This run uses the IHP SG13G2 PDK with a modified .lib file. The gates' delay, capacitance and power values were changed, so the results differ from those of the original IHP SG13G2. The other PDK files (.lef, .gds, wire RC) are unchanged.

### src/rtl/rr_sel_pkg.sv
// Shared types and select-code constants for the round-robin select arbiter
// and the downstream case-decoded output mux.
package rr_sel_pkg;

   localparam int NREQ = 4;

   typedef enum logic [1:0] {
      IDLE = 2'b00,
      BUSY = 2'b01,
      GAP  = 2'b10
   } state_e;

   localparam logic [1:0] SEL_ZERO  = 2'd0;
   localparam logic [1:0] SEL_ONE   = 2'd1;
   localparam logic [1:0] SEL_TWO   = 2'd2;
   localparam logic [1:0] SEL_THREE = 2'd3;

   function automatic logic [NREQ-1:0] sel2gnt(input logic [1:0] code);
      sel2gnt = '0;
      sel2gnt[code] = 1'b1;
   endfunction

endpackage

### src/rtl/rr_pick4.sv
// Combinational rotating priority picker: first set request bit searching
// from ptr upwards, modulo 4.
module rr_pick4
   import rr_sel_pkg::*;
(
   input  logic [NREQ-1:0] req,
   input  logic [1:0]      ptr,
   output logic            any,
   output logic [1:0]      idx
);

   logic [NREQ-1:0] rot;
   logic [1:0]      off;

   always_comb begin
      rot = req;
      // Rotate so that requester ptr lands on bit 0, then pick the lowest set bit.
      case (ptr)
         SEL_ZERO:  rot = req;
         SEL_ONE:   rot = {req[0],   req[3:1]};
         SEL_TWO:   rot = {req[1:0], req[3:2]};
         SEL_THREE: rot = {req[2:0], req[3]};
         default:   rot = req;
      endcase

      off = 2'd0;
      casez (rot)
         4'b???1: off = 2'd0;
         4'b??10: off = 2'd1;
         4'b?100: off = 2'd2;
         4'b1000: off = 2'd3;
         default: off = 2'd0;
      endcase

      any = |req;
      idx = ptr + off;
   end

endmodule

### src/rtl/rr_sel_arbiter.sv
// Four-way round-robin arbiter driving the registered 2-bit select code of the
// downstream output mux, with done/withdraw release and a hold-limit timeout.
module rr_sel_arbiter
   import rr_sel_pkg::*;
#(
   parameter int MAX_HOLD = 8
) (
   input  logic            clk,
   input  logic            rst_n,
   input  logic [NREQ-1:0] req,
   input  logic            done,
   output logic [1:0]      sel,
   output logic            sel_vld,
   output logic [NREQ-1:0] gnt,
   output logic            timeout
);

   localparam int HOLD_W = $clog2(MAX_HOLD + 1);
   localparam logic [HOLD_W-1:0] HOLD_MAX = HOLD_W'(MAX_HOLD);

   state_e            state_q, state_d;
   logic [1:0]        sel_q, sel_d;
   logic [1:0]        ptr_q, ptr_d;
   logic              sel_vld_q, sel_vld_d;
   logic [NREQ-1:0]   gnt_q, gnt_d;
   logic [HOLD_W-1:0] hold_cnt_q, hold_cnt_d;
   logic              pick_any;
   logic [1:0]        pick_idx;
   logic              rel;

   rr_pick4 u_pick (
      .req (req),
      .ptr (ptr_q),
      .any (pick_any),
      .idx (pick_idx)
   );

   always_comb begin
      state_d    = state_q;
      sel_d      = sel_q;
      ptr_d      = ptr_q;
      sel_vld_d  = sel_vld_q;
      gnt_d      = gnt_q;
      hold_cnt_d = hold_cnt_q;
      timeout    = 1'b0;
      rel        = 1'b0;

      case (state_q)
         IDLE: begin
            if (pick_any) begin
               sel_d      = pick_idx;
               sel_vld_d  = 1'b1;
               gnt_d      = sel2gnt(pick_idx);
               hold_cnt_d = HOLD_W'(1);
               state_d    = BUSY;
            end
         end
         BUSY: begin
            // timeout is decided in the same cycle as the limit is reached, so
            // it coincides with the last granted cycle; done/withdraw mask it.
            if (done || !req[sel_q]) begin
               rel = 1'b1;
            end else if (hold_cnt_q == HOLD_MAX) begin
               rel     = 1'b1;
               timeout = 1'b1;
            end else begin
               hold_cnt_d = hold_cnt_q + HOLD_W'(1);
            end
         end
         GAP: begin
            state_d = IDLE;
         end
         default: begin
            state_d    = IDLE;
            sel_d      = SEL_ZERO;
            ptr_d      = SEL_ZERO;
            sel_vld_d  = 1'b0;
            gnt_d      = '0;
            hold_cnt_d = '0;
         end
      endcase

      if (rel) begin
         sel_vld_d  = 1'b0;
         gnt_d      = '0;
         hold_cnt_d = '0;
         ptr_d      = sel_q + 2'd1;
         state_d    = GAP;
      end
   end

   // NOTE: state registers use non-blocking assignments so every flop samples
   // the pre-edge values computed above, independent of statement order.
   always_ff @(posedge clk or negedge rst_n) begin
      if (!rst_n) begin
         state_q    <= IDLE;
         sel_q      <= SEL_ZERO;
         ptr_q      <= SEL_ZERO;
         sel_vld_q  <= 1'b0;
         gnt_q      <= '0;
         hold_cnt_q <= '0;
      end else begin
         state_q    <= state_d;
         sel_q      <= sel_d;
         ptr_q      <= ptr_d;
         sel_vld_q  <= sel_vld_d;
         gnt_q      <= gnt_d;
         hold_cnt_q <= hold_cnt_d;
      end
   end

   assign sel     = sel_q;
   assign sel_vld = sel_vld_q;
   assign gnt     = gnt_q;

endmodule

### config.mk
export PLATFORM = ihp-sg13g2
export DESIGN_NAME = rr_sel_arbiter
export DESIGN_NICKNAME = d
export VERILOG_FILES = /design/src/rtl/rr_sel_pkg.sv /design/src/rtl/rr_pick4.sv /design/src/rtl/rr_sel_arbiter.sv
export SDC_FILE = /design/constraint.sdc
export NUM_CORES = 1
export LEC_CHECK = 0
export BUFFER_PORTS_ARGS = -buffer_cell sg13g2_buf_2
export CAP_MARGIN = 20
export CORE_AREA = 35 35 98 101
export CTS_BUF_LIST = sg13g2_buf_8
export CTS_CLUSTER_DIAMETER = 150
export DETAILED_ROUTE_END_ITERATION = 8
export DIE_AREA = 0 0 133 136
export LIB_FILES = /design/modified/sg13g2_stdcell_typ_1p20V_25C.lib
export PLACE_DENSITY_LB_ADDON = 0.3
export RECOVER_POWER = 100
export SYNTH_ARGS = -nofsm -noshare
export SYNTH_HDL_FRONTEND = slang
export SYNTH_HIERARCHICAL = 1
export SYNTH_SLANG_ARGS = --single-unit
### constraint.sdc
create_clock -name clk -period 1.1 [get_ports clk]
set_input_delay 0.165 -clock clk [delete_from_list [all_inputs] [get_ports clk]]
set_output_delay 0.165 -clock clk [all_outputs]
set_load 0.01 [all_outputs]
### ihp-sg13g2_excerpts/config.mk
# Excerpt of ihp-sg13g2/config.mk
# A value set with ?= is a default, which the design's own settings replace.
export DONT_USE_CELLS += \
sg13g2_lgcp_1 \
sg13g2_sighold \
sg13g2_slgcp_1 \
sg13g2_dfrbp_2
export IO_PLACER_V ?= Metal2
export IO_PLACER_H ?= Metal3
export MIN_ROUTING_LAYER    ?= Metal2
export MAX_ROUTING_LAYER    ?= Metal5
### ihp-sg13g2_excerpts/tech.lef
# Excerpt of ihp-sg13g2/lef/sg13g2_tech.lef
LAYER Metal2
  TYPE ROUTING ;
  DIRECTION VERTICAL ;
  PITCH 0.48 ;
  WIDTH 0.20 ;
END Metal2
LAYER Metal3
  TYPE ROUTING ;
  DIRECTION HORIZONTAL ;
  PITCH 0.42 ;
  WIDTH 0.20 ;
END Metal3
LAYER Metal4
  TYPE ROUTING ;
  DIRECTION VERTICAL ;
  PITCH 0.48 ;
  WIDTH 0.20 ;
END Metal4
LAYER Metal5
  TYPE ROUTING ;
  DIRECTION HORIZONTAL ;
  PITCH 0.42 ;
  WIDTH 0.20 ;
END Metal5
# Excerpt of ihp-sg13g2/lef/sg13g2_stdcell.lef
SITE CoreSite
  CLASS CORE ;
  SIZE 0.48 BY 3.78 ;
END CoreSite
### ihp-sg13g2_excerpts/setRC.tcl
# Excerpt of ihp-sg13g2/setRC.tcl
# kohm/um and pF/um, for estimates until the routed wires are extracted.
set_layer_rc -layer Metal2 -resistance 2.53519E-03 -capacitance 1.69121E-04
set_layer_rc -layer Metal3 -resistance 1.54329E-03 -capacitance 1.82832E-04
set_layer_rc -layer Metal4 -resistance 6.31424E-04 -capacitance 1.66454E-04
set_layer_rc -layer Metal5 -resistance 6.84051E-04 -capacitance 8.57431E-05
set_wire_rc -signal -resistance 2.07259E-03 -capacitance 1.73072E-04
set_wire_rc -clock -resistance 2.48603E-03 -capacitance 1.44812E-04
### ihp-sg13g2_excerpts/modified/cells.lib
/* Modified .lib (not the original IHP SG13G2 values) */
/* An excerpt, not the whole library; the values are the modified ones that the flow read. Cells:
   for some kinds of gate, the type with the most instances after synthesis (run 1). It also covers
   part of the worst setup path after synthesis (run 1). Some of that path's arcs have their delay
   table, with only the index points near the path's slews and loads. Further tables are examples,
   with their first few index points only. Everything else is left out. */
/* /design/modified/sg13g2_stdcell_typ_1p20V_25C.lib (modified) */
library (sg13g2_stdcell_typ_1p20V_25C) {
  delay_model : table_lookup;
  capacitive_load_unit (1,pf);
  leakage_power_unit : "1pW";
  time_unit : "1ns";
  voltage_unit : "1V";
  nom_voltage : 1.2;
  power_lut_template (POWER_7x7ds1) {
    variable_1 : input_transition_time;
    variable_2 : total_output_net_capacitance;
  }
  lu_table_template (TIMING_DELAY_7x7ds1) {
    variable_1 : input_net_transition;
    variable_2 : total_output_net_capacitance;
  }
  power_lut_template (passive_POWER_7x1ds1) {
    variable_1 : input_transition_time;
  }
  cell (sg13g2_a21o_1) {
    area : 12.7008;
    cell_leakage_power : 204.202;
    pin (X) {
      direction : "output";
      function : "((A1*A2)+B1)";
      timing () {
        related_pin : "A1";
        timing_sense : positive_unate;
        timing_type : combinational;
        cell_rise (TIMING_DELAY_7x7ds1) {
          index_1 ("0.0186, 0.0966, 0.174");
          index_2 ("0.001, 0.0234, 0.039");
          values ( \
            "0.0686534, 0.128741, 0.166152", \
            "0.0991465, 0.15934, 0.196733", \
            "0.120757, 0.181905, 0.219327" \
          );
        }
      }
      internal_power () {
        related_pin : "B1";
        rise_power (POWER_7x7ds1) {
          index_1 ("0.0186, 0.0966, 0.174");
          index_2 ("0.001, 0.0234, 0.039");
          values ( \
            "0.00657108, 0.00700861, 0.00701012", \
            "0.00619676, 0.00656808, 0.00670906", \
            "0.0062042, 0.00645149, 0.00646781" \
          );
        }
      }
    }
    pin (A1) {
      direction : "input";
      capacitance : 0.00250017;
    }
    pin (A2) {
      direction : "input";
      capacitance : 0.00258275;
    }
    pin (B1) {
      direction : "input";
      capacitance : 0.0024211;
    }
  }
  cell (sg13g2_and2_1) {
    area : 9.072;
    cell_leakage_power : 141.738;
    pin (X) {
      direction : "output";
      function : "(A*B)";
      timing () {
        related_pin : "A";
        timing_sense : positive_unate;
        timing_type : combinational;
        cell_rise (TIMING_DELAY_7x7ds1) {
          index_1 ("0.0186, 0.0966, 0.174");
          index_2 ("0.001, 0.0234, 0.039");
          values ( \
            "0.0735902, 0.149941, 0.198451", \
            "0.109321, 0.186752, 0.235178", \
            "0.132768, 0.211116, 0.259793" \
          );
        }
      }
    }
    pin (A) {
      direction : "input";
      capacitance : 0.00188149;
    }
    pin (B) {
      direction : "input";
      capacitance : 0.00187673;
    }
  }
  cell (sg13g2_buf_1) {
    area : 7.2576;
    cell_leakage_power : 152.237;
    pin (X) {
      direction : "output";
      function : "A";
    }
    pin (A) {
      direction : "input";
      capacitance : 0.00187861;
    }
  }
  cell (sg13g2_buf_16) {
    area : 45.36;
    pin (X) {
      direction : "output";
      function : "A";
      timing () {
        related_pin : "A";
        timing_sense : positive_unate;
        timing_type : combinational;
        cell_fall (TIMING_DELAY_7x7ds1) {
          index_1 ("0.0186, 0.0966, 0.174");
          index_2 ("0.001, 0.3744, 0.624");
          values ( \
            "0.0492359, 0.101057, 0.128943", \
            "0.0781225, 0.130953, 0.158771", \
            "0.0973019, 0.151725, 0.179636" \
          );
        }
      }
    }
    pin (A) {
      direction : "input";
      capacitance : 0.0141514;
    }
  }
  cell (sg13g2_dfrbpq_1) {
    area : 48.9888;
    cell_leakage_power : 704.512;
    pin (Q) {
      direction : "output";
      function : "IQ";
      timing () {
        related_pin : "CLK";
        timing_sense : non_unate;
        timing_type : rising_edge;
        cell_fall (TIMING_DELAY_7x7ds1) {
          index_1 ("0.0186, 0.0966, 0.174");
          index_2 ("0.001, 0.0234, 0.039");
          values ( \
            "0.160456, 0.217483, 0.25348", \
            "0.19957, 0.256727, 0.292867", \
            "0.225864, 0.282991, 0.319092" \
          );
        }
      }
    }
    pin (CLK) {
      direction : "input";
      capacitance : 0.00282507;
      internal_power () {
        rise_power (passive_POWER_7x1ds1) {
          index_1 ("0.0186, 0.0966, 0.174");
          values ( \
            "0.0151341, 0.0146049, 0.0146411" \
          );
        }
      }
    }
    pin (D) {
      direction : "input";
      capacitance : 0.00144801;
    }
    pin (RESET_B) {
      direction : "input";
      capacitance : 0.00518839;
    }
    ff (IQ,IQN) {
      clear : "RESET_B'";
      clocked_on : "CLK";
      next_state : "D";
    }
  }
  cell (sg13g2_inv_1) {
    area : 5.4432;
    cell_leakage_power : 98.915;
    pin (Y) {
      direction : "output";
      function : "!(A)";
      timing () {
        related_pin : "A";
        timing_sense : negative_unate;
        timing_type : combinational;
        cell_rise (TIMING_DELAY_7x7ds1) {
          index_1 ("0.0186, 0.0966");
          index_2 ("0.001, 0.0234");
          values ( \
            "0.0166574, 0.0687665", \
            "0.0322651, 0.103177" \
          );
        }
      }
    }
    pin (A) {
      direction : "input";
      capacitance : 0.00260938;
    }
  }
  cell (sg13g2_mux2_1) {
    area : 18.144;
    cell_leakage_power : 433.557;
    pin (X) {
      direction : "output";
      function : "(!S*A0)+(S*A1)";
      timing () {
        related_pin : "A0";
        timing_sense : positive_unate;
        timing_type : combinational;
        cell_rise (TIMING_DELAY_7x7ds1) {
          index_1 ("0.0186, 0.0966");
          index_2 ("0.001, 0.0234");
          values ( \
            "0.0948702, 0.179673", \
            "0.137516, 0.222718" \
          );
        }
      }
    }
    pin (A0) {
      direction : "input";
      capacitance : 0.00289177;
    }
    pin (A1) {
      direction : "input";
      capacitance : 0.00299999;
    }
    pin (S) {
      direction : "input";
      capacitance : 0.00525232;
    }
  }
  cell (sg13g2_nand2_1) {
    area : 7.2576;
    cell_leakage_power : 130.805;
    pin (Y) {
      direction : "output";
      function : "!(A*B)";
    }
    pin (A) {
      direction : "input";
      capacitance : 0.00239532;
    }
    pin (B) {
      direction : "input";
      capacitance : 0.00247184;
    }
  }
  cell (sg13g2_nand2b_2) {
    area : 14.5152;
    pin (Y) {
      direction : "output";
      function : "!(!A_N*B)";
      timing () {
        related_pin : "A_N";
        timing_sense : positive_unate;
        timing_type : combinational;
        cell_fall (TIMING_DELAY_7x7ds1) {
          index_1 ("0.0186, 0.0966");
          index_2 ("0.001, 0.0468");
          values ( \
            "0.0690552, 0.154351", \
            "0.100357, 0.185837" \
          );
        }
      }
    }
    pin (A_N) {
      direction : "input";
      capacitance : 0.00182573;
    }
    pin (B) {
      direction : "input";
      capacitance : 0.004661;
    }
  }
  cell (sg13g2_nor2b_1) {
    area : 9.072;
    cell_leakage_power : 190.177;
    pin (Y) {
      direction : "output";
      function : "!(A+!B_N)";
      timing () {
        related_pin : "B_N";
        timing_sense : positive_unate;
        timing_type : combinational;
        cell_rise (TIMING_DELAY_7x7ds1) {
          index_1 ("0.174, 0.3294, 0.6408");
          index_2 ("0.001, 0.0234");
          values ( \
            "0.137148, 0.279424", \
            "0.170273, 0.313408", \
            "0.215652, 0.362157" \
          );
        }
      }
    }
    pin (A) {
      direction : "input";
      capacitance : 0.00309889;
    }
    pin (B_N) {
      direction : "input";
      capacitance : 0.00240189;
    }
  }
  cell (sg13g2_nor4_2) {
    area : 21.7728;
    pin (Y) {
      direction : "output";
      function : "!(A+B+C+D)";
      timing () {
        related_pin : "C";
        timing_sense : negative_unate;
        timing_type : combinational;
        cell_rise (TIMING_DELAY_7x7ds1) {
          index_1 ("0.0186, 0.0966");
          index_2 ("0.001, 0.0468");
          values ( \
            "0.0988088, 0.395826", \
            "0.124378, 0.424039" \
          );
        }
      }
    }
    pin (A) {
      direction : "input";
      capacitance : 0.00610441;
    }
    pin (B) {
      direction : "input";
      capacitance : 0.00606019;
    }
    pin (C) {
      direction : "input";
      capacitance : 0.00601238;
    }
    pin (D) {
      direction : "input";
      capacitance : 0.00586601;
    }
  }
  cell (sg13g2_o21ai_1) {
    area : 9.072;
    cell_leakage_power : 258.346;
    pin (Y) {
      direction : "output";
      function : "!((A1+A2)*B1)";
      timing () {
        related_pin : "A1";
        timing_sense : negative_unate;
        timing_type : combinational;
        cell_rise (TIMING_DELAY_7x7ds1) {
          index_1 ("0.0186, 0.0966");
          index_2 ("0.001, 0.0234, 0.039");
          values ( \
            "0.0521364, 0.174429, 0.258168", \
            "0.0743717, 0.199705, 0.283664" \
          );
        }
      }
      internal_power () {
        related_pin : "B1";
        rise_power (POWER_7x7ds1) {
          index_1 ("0.0186, 0.0966");
          index_2 ("0.001, 0.0234, 0.039");
          values ( \
            "0.00203685, 0.00265452, 0.00264535", \
            "0.00185239, 0.00237064, 0.00241751" \
          );
        }
      }
    }
    pin (A1) {
      direction : "input";
      capacitance : 0.00293325;
    }
    pin (A2) {
      direction : "input";
      capacitance : 0.00290632;
    }
    pin (B1) {
      direction : "input";
      capacitance : 0.00279238;
    }
  }
  cell (sg13g2_or2_1) {
    area : 9.072;
    cell_leakage_power : 122.938;
    pin (X) {
      direction : "output";
      function : "(A+B)";
      timing () {
        related_pin : "A";
        timing_sense : positive_unate;
        timing_type : combinational;
        cell_rise (TIMING_DELAY_7x7ds1) {
          index_1 ("0.0186, 0.0966");
          index_2 ("0.001, 0.0234");
          values ( \
            "0.0546757, 0.118671", \
            "0.0907245, 0.155227" \
          );
        }
      }
    }
    pin (A) {
      direction : "input";
      capacitance : 0.00254281;
    }
    pin (B) {
      direction : "input";
      capacitance : 0.00236603;
    }
  }
  cell (sg13g2_xor2_1) {
    area : 14.5152;
    cell_leakage_power : 236.566;
    pin (X) {
      direction : "output";
      function : "(A^B)";
      timing () {
        related_pin : "A";
        timing_sense : non_unate;
        timing_type : combinational;
        cell_rise (TIMING_DELAY_7x7ds1) {
          index_1 ("0.0186, 0.0966, 0.174");
          index_2 ("0.001, 0.0234");
          values ( \
            "0.062837, 0.204014", \
            "0.0934534, 0.239431", \
            "0.11219, 0.269244" \
          );
        }
      }
    }
    pin (A) {
      direction : "input";
      capacitance : 0.00430895;
    }
    pin (B) {
      direction : "input";
      capacitance : 0.00385171;
    }
  }
}
# results with the modified .lib
-- After elaboration in Yosys (flattened, before gate mapping)
Cells that the tools add are included.
- register bits after elaboration: 15
- input port bits: 7
- add/subtract/negate cells: 3
- magnitude comparators: 3
- equality and inequality tests: 17
- mux-type cells: 29
- bitwise operators: 1
- reduce and logical (&&, ||, !) cells: 12
- operators by type and width (kind ; count):
    two-way mux 4 bit ; 6
    one-hot mux 4 bit (4 select lines) ; 1
    one-hot mux 4 bit (3 select lines) ; 1
    two-way mux 2 bit ; 5
    two-way mux 1 bit ; 9
    inequality test 3 bit, second input constant ; 3
    == test 2 bit, second input constant ; 4
    == test 4 bit, second input constant ; 2
    one-hot mux 2 bit (2 select lines) ; 2
    one-hot mux 4 bit (2 select lines) ; 1
    less-than comparator 2 x 3 -> 1 bit, second input constant ; 2
    inequality test 2 bit, second input constant ; 3
    one-hot mux 2 bit (3 select lines) ; 1
    AND reduction 2 bit ; 3
    adder 4 x 1 -> 4 bit, second input constant ; 1
    == test 2 x 1 -> 1 bit, second input constant ; 2
    zero test 2 bit ; 2
    inequality test 2 x 1 -> 1 bit, second input constant ; 2
    AND reduction 4 bit ; 1
    OR reduction 4 bit ; 1
    == test 3 bit, second input constant ; 1
    OR reduction 3 bit ; 1
    adder 2 x 1 -> 2 bit, second input constant ; 1
    adder 2 bit ; 1
    9 further kinds ; 9

-- Depth between registers and ports, before layout
Gate-level depths: netlist (run 1).
- word-level depth: 12
- depth in mapped cells: 6
- gate-level depth less buffers: 6

-- Modules after synthesis
Netlist (run 1), hierarchy kept.
- by module, submodules not included (module ; instances ; cells an instance ; area each (um2) ; sequential area each (um2)):
    rr_sel_arbiter ; 1 ; 97 ; 1591.0 ; 734.8
    rr_pick4 ; 1 ; 18 ; 166.9 ; 0.0

-- Worst setup path after synthesis (run 1)
OpenSTA, ideal clock, no wires.
- path kind: reg-to-output
- start: register state_q[1]
- end: output port timeout
- arrival time: 862 ps
- data required time: 935 ps
- slack: 73 ps
- cell stages (with the launch flop): 5
- buffers on the path: 1
- path through: dfrbpq_1 > buf_16 > nand2b_2 > nor4_2 > nor2b_1
- longest elaborated chain between the ends: 2
- RTL lines (what ; line ; text):
    start, declared ; rr_sel_arbiter.sv:21 ; state_e state_q, state_d;
    start signal, assigned ; rr_sel_arbiter.sv:103 ; state_q <= state_d;
    == test 2 x 1 -> 1 bit ; rr_sel_arbiter.sv:48 ; case (state_q)
    two-way mux 1 bit ; rr_sel_arbiter.sv:48 ;
    end, declared ; rr_sel_arbiter.sv:15 ; output logic timeout
Every way passes these cells.

-- Worst setup path after layout (run 1)
- start: register ptr_q[1]
- end: register sel_q[0] (netlist: sel[0])
- longest elaborated chain between the ends: 7
- elaborated cells between the ends (all ways): 12
- those cells by class: 1 x add/sub; 6 x eq/ne; 4 x mux; 1 x reduce/logical
- RTL lines (what ; line ; text):
    start, declared ; rr_sel_arbiter.sv:23 ; logic [1:0] ptr_q, ptr_d;
    start signal, assigned ; rr_sel_arbiter.sv:105 ; ptr_q <= ptr_d;
    == test 2 bit (tied with other cells) ; rr_pick4.sv:18 ; case (ptr)
    one-hot mux 4 bit (4 select lines) (*) ; rr_pick4.sv:18 ;
    == test 4 bit (tied with other cells) ; rr_pick4.sv:27 ; casez (rot)
    one-hot mux 2 bit (3 select lines) (*) ; rr_pick4.sv:27 ;
    adder 2 bit (*) ; rr_pick4.sv:36 ; idx = ptr + off;
    named net pick_idx[0] ; rr_sel_arbiter.sv:28 ; logic [1:0] pick_idx;
    two-way mux 2 bit (*) ; rr_sel_arbiter.sv:50 ; if (pick_any) begin
    one-hot mux 2 bit (2 select lines) (*) ; rr_sel_arbiter.sv:48 ;
    end signal, assigned ; rr_sel_arbiter.sv:104 ; sel_q <= sel_d;
    end, declared ; rr_sel_arbiter.sv:22 ; logic [1:0] sel_q, sel_d;
Mark *: on every way through the listed nets, which the timed path passes. The rest lies on a longest branch. The select of a mux whose other input is x is not followed.
A chain may end at the register's enable or synchronous reset.

-- Cells and area after synthesis (run 1), for the excerpt's cell types
- instances and area (cell type ; count ; area of all instances (um2)):
    dfrbpq_1 ; 15 ; 734.8
    o21ai_1 ; 12 ; 108.9
    nand2_1 ; 12 ; 87.1
    a21o_1 ; 9 ; 114.3
    nor2b_1 ; 8 ; 72.6
    inv_1 ; 7 ; 38.1
    or2_1 ; 4 ; 36.3
    mux2_1 ; 2 ; 36.3
    and2_1 ; 2 ; 18.1
    buf_1 ; 2 ; 14.5
    buf_16 ; 1 ; 45.4
    nor4_2 ; 1 ; 21.8
    nand2b_2 ; 1 ; 14.5
    xor2_1 ; 1 ; 14.5
    other types (13) ; 38 ; 400.8
    all cells ; 115 ; 1758.0

-- Worst setup path after synthesis (run 1), arc by arc
OpenSTA, ideal clock, no wires.
- path kind: reg-to-output
- clock arrival at the launching flip-flop: 0.0000 ns
- arc by arc (cell type ; pins ; edge in and out ; input transition (ns) ; fanout ; load (pF) ; cell delay (ns) ; arrival at the output (ns)):
    dfrbpq_1 ; CLK -> Q ; rise -> fall ; 0.0000 ; 1 ; 0.0139 ; 0.1840 ; 0.1840
    buf_16 ; A -> X ; fall -> fall ; 0.0536 ; 9 ; 0.0232 ; 0.0653 ; 0.2493
    nand2b_2 ; A_N -> Y ; fall -> fall ; 0.0168 ; 2 ; 0.0122 ; 0.0891 ; 0.3384
    nor4_2 ; C -> Y ; fall -> rise ; 0.0471 ; 10 ; 0.0299 ; 0.2959 ; 0.6343
    nor2b_1 ; B_N -> Y ; rise -> rise ; 0.3316 ; 1 ; 0.0100 ; 0.2281 ; 0.8624
- arrival time: 0.8624 ns
- data required time: 0.9350 ns
- slack: 0.0726 ns

# results with the modified .lib
==> impl_metrics.toml, run 1 <==
[status]
run_status = "finished clean"

[yosys]
synth_cells = 115
synth.yosys.seq_area_share_pct = 41.8
ys_warn_count = 4
synth_seq_cells = 15
avgSynthCellArea_um2 = 15.3
synth-main-ff-cell = "dfrbpq_1"
synthDistinctLibCells = 27
syn_area_um2 = 1760
syn_nets = 122

[die]
die_x_um = 133
tapCellCount = 0
core_um2 = 3800
initial_utilization_pct = 46.2
boundaryPins = 15
die_area_um2 = 18100
fp-row-count = 16
die_y_um = 136

[timing]
fin_crit_ps = 1030
hold_viol = 0
fanout_violations = 0
clock.fmax_mhz = 967
relSlewSlack_pct = 90.4
skew_ps = 0.779
setup_viol = 0
whs_ps = 294
max_slew.worst_pin.slew_ps = 241
timing.final.ws_setup_ps = 66.1
setup_tns_ps = 0
drv_slew = 0
rsz0062_at_grt = "no"
finalCritPeriodShare_pct = 94.0

[power]
comb_power_share_pct = 28.1
power_density_nw_per_um2 = 1340
p_switching_w = 0.000670
p_sw_share_pct = 24.4
clkPwrFrac_pct = 16.1
total_power_w = 0.00275
pwr-share-seq_pct = 55.8
peakVddDrop_uv = 6810
internal-power_w = 0.00208
p_leak_nw = 147

[cts]
insertion_delay_ps = 100
root_buffer = "buf_8"
cts_resized = 0
cts_tree = "done"
numCtsBuffers = 5
ctsHtreeMaxLevel = 2
cts.sinks = 15
cts_buffer_depth = 2
post-cts-setup-buffer-count = 0
clk_pin_slew_ps = 20
cts_hold_buf = 0

[route]
route.detailed.drc = 0
postRouteAntennaNets = 0
vias_per_cell = 6.09
first_pass_iters = 4
wl_mm = 3.49
vias = 902
routedWlPerCell_um = 23.6
drt_iter0_drc = 43

[final_layout]
final_cell_mix = "buf_1, dfrbpq_1, nand2_1, o21ai_1, a21o_1"
final_net_count = 156
diodes = 0
final_common_cell = "buf_1"
fillers = 224
fin_cells = 148
area_delta_synth_final_pct = 16.3
drive_above_1_share_pct = 10.1

[grt]
grt_max_degree = 9
antenna_found_initial = 0
overflow = 0
metal4_usage_pct = 0
grt_pass1_vias = 863
grt.metal3_usage_pct = 4.24
track_usage_pct = 2.67
busiest_layer = "Metal2"
use_metal2_pct = 6.74
grt_pass1_wl_mm = 5.28

[setup_path]
cp_data_arrival_time_ps = 1010
cp-startpoint = "ptr_q[1]$_DFFE_PN0P_"
critical_path_required_ps = 1070
rrSetupSlack_ps = 70
cp_slowest_cell = "dfrbpq_1"
end_kind = "flop"
path_class = "reg -> reg"
cp_cell_sequence = "nand2_1 -> a21o_1 -> a221oi_1 -> nor2b_1 -> a22oi_1 -> o21ai_1"
critPathMaxStageDelay_ps = 220
r2r-start = "ptr_q[1]$_DFFE_PN0P_"
crit_path_max_fanout = 5
critical_path.startpoint_type = "flop"

[placement]
placed_cells = 140
portBuffers = 14
gp_routability_congestion = 0.488
pre_cts_slack_ps = 43.6
dp_hpwl_mm = 2.80

[min_path]
hp-start = "sel_vld$_DFFE_PN0P_"
hold_class = "reg -> reg"

[job]
max_cap_violations = 0
==> area by class of cell <==
| cell class | instances | area (um2) | share of cell area, % |
|---|---|---|---|
| repair buffers | 30 | 230 | 11.3 |
| inverters | 7 | 38.1 | 1.86 |
| flip-flops and latches | 15 | 735 | 35.9 |
| clock buffers | 5 | 118 | 5.77 |
| clock inverters | 1 | 5.44 | 0.266 |
| multi-input cells | 90 | 918 | 44.9 |
==> cell families (layout without fill, tap and decap cells) <==
kind of cell	Yosys count	count (layout)	synth area share, %
simple gates	54	54	30.0
compound gates	33	33	19.7
flops	15	15	41.8
buf+inv	10	43	5.57
mux	2	2	2.06
xor+xnor	1	1	0.826
==> worst paths after layout <==
kind,end,cells after the start
worst max-delay path,sel[0]$_DFFE_PN0P_,6
worst min-delay path,sel_vld$_DFFE_PN0P_,2
worst max register to register,sel[0]$_DFFE_PN0P_,6
worst min register to register,sel_vld$_DFFE_PN0P_,2
max in group asynchronous,ptr_q[0]$_DFFE_PN0P_,2
min in group asynchronous,gnt[2]$_DFFE_PN0P_,1
==> power by group through the flow <==
stage	combinational, W	sequential [W]	clock [W]
3_3_place_gp	0.000774	0.00153	0
4_1_cts	0.000800	0.00154	0.000457
3_5_place_dp	0.000792	0.00154	0
5_1_grt	0.000858	0.00155	0.000479
2_1_floorplan	0.000548	0.00155	0
6_report	0.000773	0.00153	0.000443
==> flip-flops by register name, summed over array words and instances, names as in the netlist <==
name        cells
sel             2
gnt             4
state_q         2
sel_vld         1
hold_cnt_q      4
ptr_q           2
==> cells in the mapped netlist (2+ instances only) <==
cell type	instances	share of area, %
or4_1	3	2.5
nand2b_1	5	2.6
dfrbpq_1	15	42
nor2_1	2	0.83
nand2_1	12	5.0
nand3_1	8	4.1
nor2b_1	8	4.1
a22oi_1	5	3.1
inv_1	7	2.2
a21oi_1	6	3.1
or3_1	2	1.4
o21ai_1	12	6.2
and2_1	2	1.0
buf_1	2	0.83
a21o_1	9	6.5
mux2_1	2	2.1
nand3b_1	2	1.4
or2_1	4	2.1
==> stage by stage <==
step / cell area, um2 / utilization (%)
floorplan: 1760 / -
global placement: 1930 / 50.7
detailed placement: 1930 / 50.7
CTS: 2050 / 54.0
global route: 2040 / 53.8
finish: 2040 / 53.8
==> metal layers <==
layer,wire length (um),vias up,share of wire [%]
Metal2,1960,399,56
Metal3,1460,16,42
Metal4,68,0,1.9
Metal5,0,-,0
Metal1,-,487,-
==> worst max-delay path: cells and delay by family, from the launching register on <==
| family | cells | cell delay (ps) |
|---|---|---|
| compound gates | 4 | 450 |
| simple gates | 2 | 240 |
| flops | 1 | 220 |
No activity file was read; power rests on OpenSTA's default activity.
==> run 2: changes to the inputs <==
Settings changed: CTS_CLUSTER_DIAMETER 150 to 120.
Clock period 1.1 ns to 1.3 ns, I/O delays scaled along.
# results with the modified .lib
==> run 2 against run 1 <==
Sequential share of layout area is 1.3 points higher. Routed wire length increased by 0.23%. Hold slack improved by 9.0 ps. Clock-buffer cell count stayed put. First-iteration DRC count up 120%. Sequential cell count unchanged. Critical path depth shrank 2. Register-to-register slack better by 90 ps. Power shrank 16%. Die area did not move.
==> impl_metrics.toml, run 2 (synthesis gave the netlist of run 1 again) <==
[cts]
root_buffer = "buf_8"
cts_buffer_depth = 2
post-cts-setup-buffer-count = 0
numCtsBuffers = 5
cts_hold_buf = 0
insertion_delay_ps = 100
ctsHtreeMaxLevel = 2
cts.sinks = 15
clk_pin_slew_ps = 20
cts_resized = 0
cts_tree = "done"

[route]
first_pass_iters = 4
wl_mm = 3.50
routedWlPerCell_um = 25.4
route.detailed.drc = 0
vias = 907
wl_metal2_mm = 1.98
route.metal3.wl_mm = 1.45
metal4WireLength_um = 71
postRouteAntennaNets = 0
vias_per_cell = 6.57
drt_iter0_drc = 95

[timing]
fin_crit_ps = 1150
hold_viol = 0
max_slew.worst_pin.slew_ps = 302
relSlewSlack_pct = 88.0
finalCritPeriodShare_pct = 88.5
setup_viol = 0
fanout_violations = 0
setup_tns_ps = 0
clock.fmax_mhz = 870
rsz0062_at_grt = "no"
timing.final.ws_setup_ps = 150
whs_ps = 303
drv_slew = 0
skew_ps = 1.72

[placement]
dp_hpwl_mm = 2.81
portBuffers = 14
place_area_um2 = 1870
gp_routability_congestion = 0.487
pre_cts_slack_ps = 118
placed_cells = 132

[setup_path]
cp_cell_sequence = "mux2_1 -> a22oi_1 -> nor2b_1 -> buf_1"
cp_slowest_cell = "dfrbpq_1"
critPathMaxStageDelay_ps = 260
crit_path_max_fanout = 7
end_kind = "primary output"
critical_path.startpoint_type = "flop"
path_delay_family = "flip-flops"
cp.depth = 4
cp_data_arrival_time_ps = 950
path_buf_inv = 1
worstRegToRegCells = 5
critical_path_required_ps = 1110
path_class = "reg -> out"

[grt]
grt_pass1_wl_mm = 5.36
grt_pass1_vias = 851
overflow = 0
grt_max_degree = 9
antenna_found_initial = 0
track_usage_pct = 2.72

[min_path]
hold_class = "reg -> reg"
min_path_cells = 1

[final_layout]
final_net_count = 146
area_delta_synth_final_pct = 12.4
ff_latch_area_um2 = 735
design_area_um2 = 1980
drive_above_1_share_pct = 10.1
fin_cells = 138
diodes = 0
multi_input_area_um2 = 925
final_cell_mix = "dfrbpq_1, buf_1, nand2_1, o21ai_1, a21o_1"
fillers = 236

[status]
run_status = "finished clean"

[die]
boundaryPins = 15
initial_utilization_pct = 46.2
die_x_um = 133
fp-row-count = 16
tapCellCount = 0
die_y_um = 136
core_um2 = 3800
die_area_um2 = 18100

[power]
peakVddDrop_uv = 7640
power_density_nw_per_um2 = 1170
p_leak_nw = 148

[job]
max_cap_violations = 0
## run 2: report_power, final
group	internal (W)	total (W)	switching (W)
Combinational	0.000280	0.000608	0.000328
Sequential	0.00120	0.00132	0.000119
Clock	0.000251	0.000378	0.000127
## run 2: per-layer routing
metal	vias up	global-route usage, %	share of wire [%]
Metal5	-	0	0
Metal3	20	3.99	41
Metal1	470	-	-
Metal4	0	0	2.0
Metal2	417	7.28	57
## run 2: worst paths after layout
path	from	end	slack [ps]
worst min-delay path	gnt[2]$_DFFE_PN0P_	gnt[2]$_DFFE_PN0P_	300
worst min register to register	gnt[2]$_DFFE_PN0P_	gnt[2]$_DFFE_PN0P_	300
worst max-delay path	sel[1]$_DFFE_PN0P_	timeout	150
max in group asynchronous	rst_n	hold_cnt_q[2]$_DFFE_PN0P_	770
worst max register to register	sel[1]$_DFFE_PN0P_	hold_cnt_q[3]$_DFFE_PN0P_	160
min in group asynchronous	rst_n	hold_cnt_q[3]$_DFFE_PN0P_	360
## run 2: final cells by class
type / instances / share of cell area [%]
Clock buffer: 5 / 5.97
Clock inverter: 1 / 0.275
Inverter: 7 / 1.93
Multi-Input combinational cell: 90 / 46.8
Sequential cell: 15 / 37.2
Timing Repair Buffer: 20 / 7.81
## run 2: through the flow
step | power, W | util [%]
5_1_grt | 0.00242 | 52.0
3_5_place_dp | 0.00195 | 49.2
6_report | 0.00231 | 52.0
2_1_floorplan | 0.00178 | -
4_1_cts | 0.00234 | 52.4
3_3_place_gp | 0.00193 | 49.2
==> run 3: changes to the inputs <==
Settings changed: CELL_PAD_IN_SITES_DETAIL_PLACEMENT from default to 1, CELL_PAD_IN_SITES_GLOBAL_PLACEMENT from default to 1.
# results with the modified .lib
==> run 3 against run 2 <==
Final area is 0.64% higher. Sequential share of layout area is 0.24 points lower. Via count is 0.44% lower. Fmax is 0.92% lower. Critical path depth is 3 higher. Clock power hardly changed. Highest routed layer unchanged.
==> impl_metrics.toml, run 3 (synthesis gave the netlist of run 1 again) <==
[status]
run_status = "finished clean"

[job]
max_cap_violations = 0

[placement]
portBuffers = 14
dp_hpwl_mm = 2.95
pre_cts_slack_ps = 114
gp_routability_congestion = 0.488

[setup_path]
r2r-start = "sel[1]$_DFFE_PN0P_"
critical_path_required_ps = 1280
worstRegToRegCells = 5
cp_data_arrival_time_ps = 1140
critical_path.startpoint_type = "input pin"
path_class = "in -> reg"
crit_path_max_fanout = 8
end_kind = "flop"
rrSetupSlack_ps = 210
rr_endpoint = "hold_cnt_q[3]$_DFFE_PN0P_"

[grt]
grt_pass1_wl_mm = 5.78
track_usage_pct = 2.83
antenna_found_initial = 0
grt_max_degree = 9
overflow = 0
grt_pass1_vias = 941

[route]
routedWlPerCell_um = 26.3
wl_mm = 3.69
drt_iter0_drc = 66
postRouteAntennaNets = 0
vias_per_cell = 6.45
route.detailed.drc = 0
first_pass_iters = 4
vias = 903

[cts]
root_buffer = "buf_8"
cts.sinks = 15
cts_buffer_depth = 2
ctsHtreeMaxLevel = 2
insertion_delay_ps = 100
cts_resized = 0
numCtsBuffers = 5
cts_hold_buf = 0
post-cts-setup-buffer-count = 0
cts_tree = "done"
clk_pin_slew_ps = 20

[timing]
rsz0062_at_grt = "no"
max_slew.worst_pin.slew_ps = 312
relSlewSlack_pct = 87.5
setup_tns_ps = 0
drv_slew = 0
fanout_violations = 0
fin_crit_ps = 1160
timing.final.ws_setup_ps = 139
setup_viol = 0
hold_viol = 0
clock.fmax_mhz = 862
skew_ps = 1.35
finalCritPeriodShare_pct = 89.3

[power]
power_density_nw_per_um2 = 1160
p_leak_nw = 131
peakVddDrop_uv = 9830

[final_layout]
multi_input_area_um2 = 925
diodes = 0
fillers = 283
final_cell_mix = "buf_1, dfrbpq_1, nand2_1, o21ai_1, a21o_1"
drive_above_1_share_pct = 9.29
final_net_count = 148
final_common_cell = "buf_1"
area_delta_synth_final_pct = 13.1
ff_latch_area_um2 = 735
postLayoutCoreUtil_pct = 52.3

[min_path]
hp-start = "gnt[3]$_DFFE_PN0P_"
hold_class = "reg -> reg"
min_path_cells = 1
holdPathEnd = "gnt[3]$_DFFE_PN0P_"

[die]
fp-row-count = 16
initial_utilization_pct = 46.2
die_x_um = 133
core_um2 = 3800
die_y_um = 136
die_area_um2 = 18100
tapCellCount = 0
boundaryPins = 15
run 3: cell types whose count changed in the layout (fill, tap and decap cells not counted):
cell | before | now
buf_1 | 15 | 18
buf_2 | 5 | 4
run 3: layout make-up:
cell class / instances / share of cell area (%)
flip-flops and latches: 15 / 37.0
multi-input cells: 90 / 46.5
clock inverters: 1 / 0.274
repair buffers: 22 / 8.39
clock buffers: 5 / 5.93
inverters: 7 / 1.92
run 3: power breakdown:
group | total (W) | internal, W | switching [W]
sequential | 0.00131 | 0.00120 | 0.000105
clock | 0.000379 | 0.000251 | 0.000129
combinational | 0.000628 | 0.000287 | 0.000342
run 3: how the worst max path moves through the flow:
stage / to / slack [ps] / from / depth (start not counted)
after floorplan: timeout / 240 / state_q[1]$_DFFE_PN0P_ / 4
after global placement: hold_cnt_q[2]$_DFFE_PN0P_ / 160 / req[3] / 7
after detailed placement: hold_cnt_q[2]$_DFFE_PN0P_ / 110 / req[3] / 7
after CTS: hold_cnt_q[3]$_DFFE_PN0P_ / 180 / sel[1]$_DFFE_PN0P_ / 5
after global routing: hold_cnt_q[2]$_DFFE_PN0P_ / 70 / req[3] / 7
final: hold_cnt_q[2]$_DFFE_PN0P_ / 140 / req[3] / 7
run 3: per-stage QoR:
step / instances / hold slack, ps / cell area [um2] / total power [W]
after floorplan: 115 / 291 / 1760 / 0.00178
after global placement: 134 / 297 / 1880 / 0.00194
after detailed placement: 134 / 302 / 1880 / 0.00197
after CTS: 140 / 289 / 2010 / 0.00236
after global routing: 140 / 317 / 1990 / 0.00244
final: 140 / 305 / 1990 / 0.00231
run 3: per-layer routing:
metal	vias up	wire length [um]	track usage [%]
Metal1	473	-	-
Metal2	414	1970	7.10
Metal3	16	1640	4.53
Metal4	0	76	0
Metal5	-	0	0
run 3: worst max-delay path, cell delays in order:
cell and delay [ps]:
buf_1 80, or2_1 90, or3_2 100, nor2b_1 300, nor2_1 160, and2_1 130, a21o_1 80
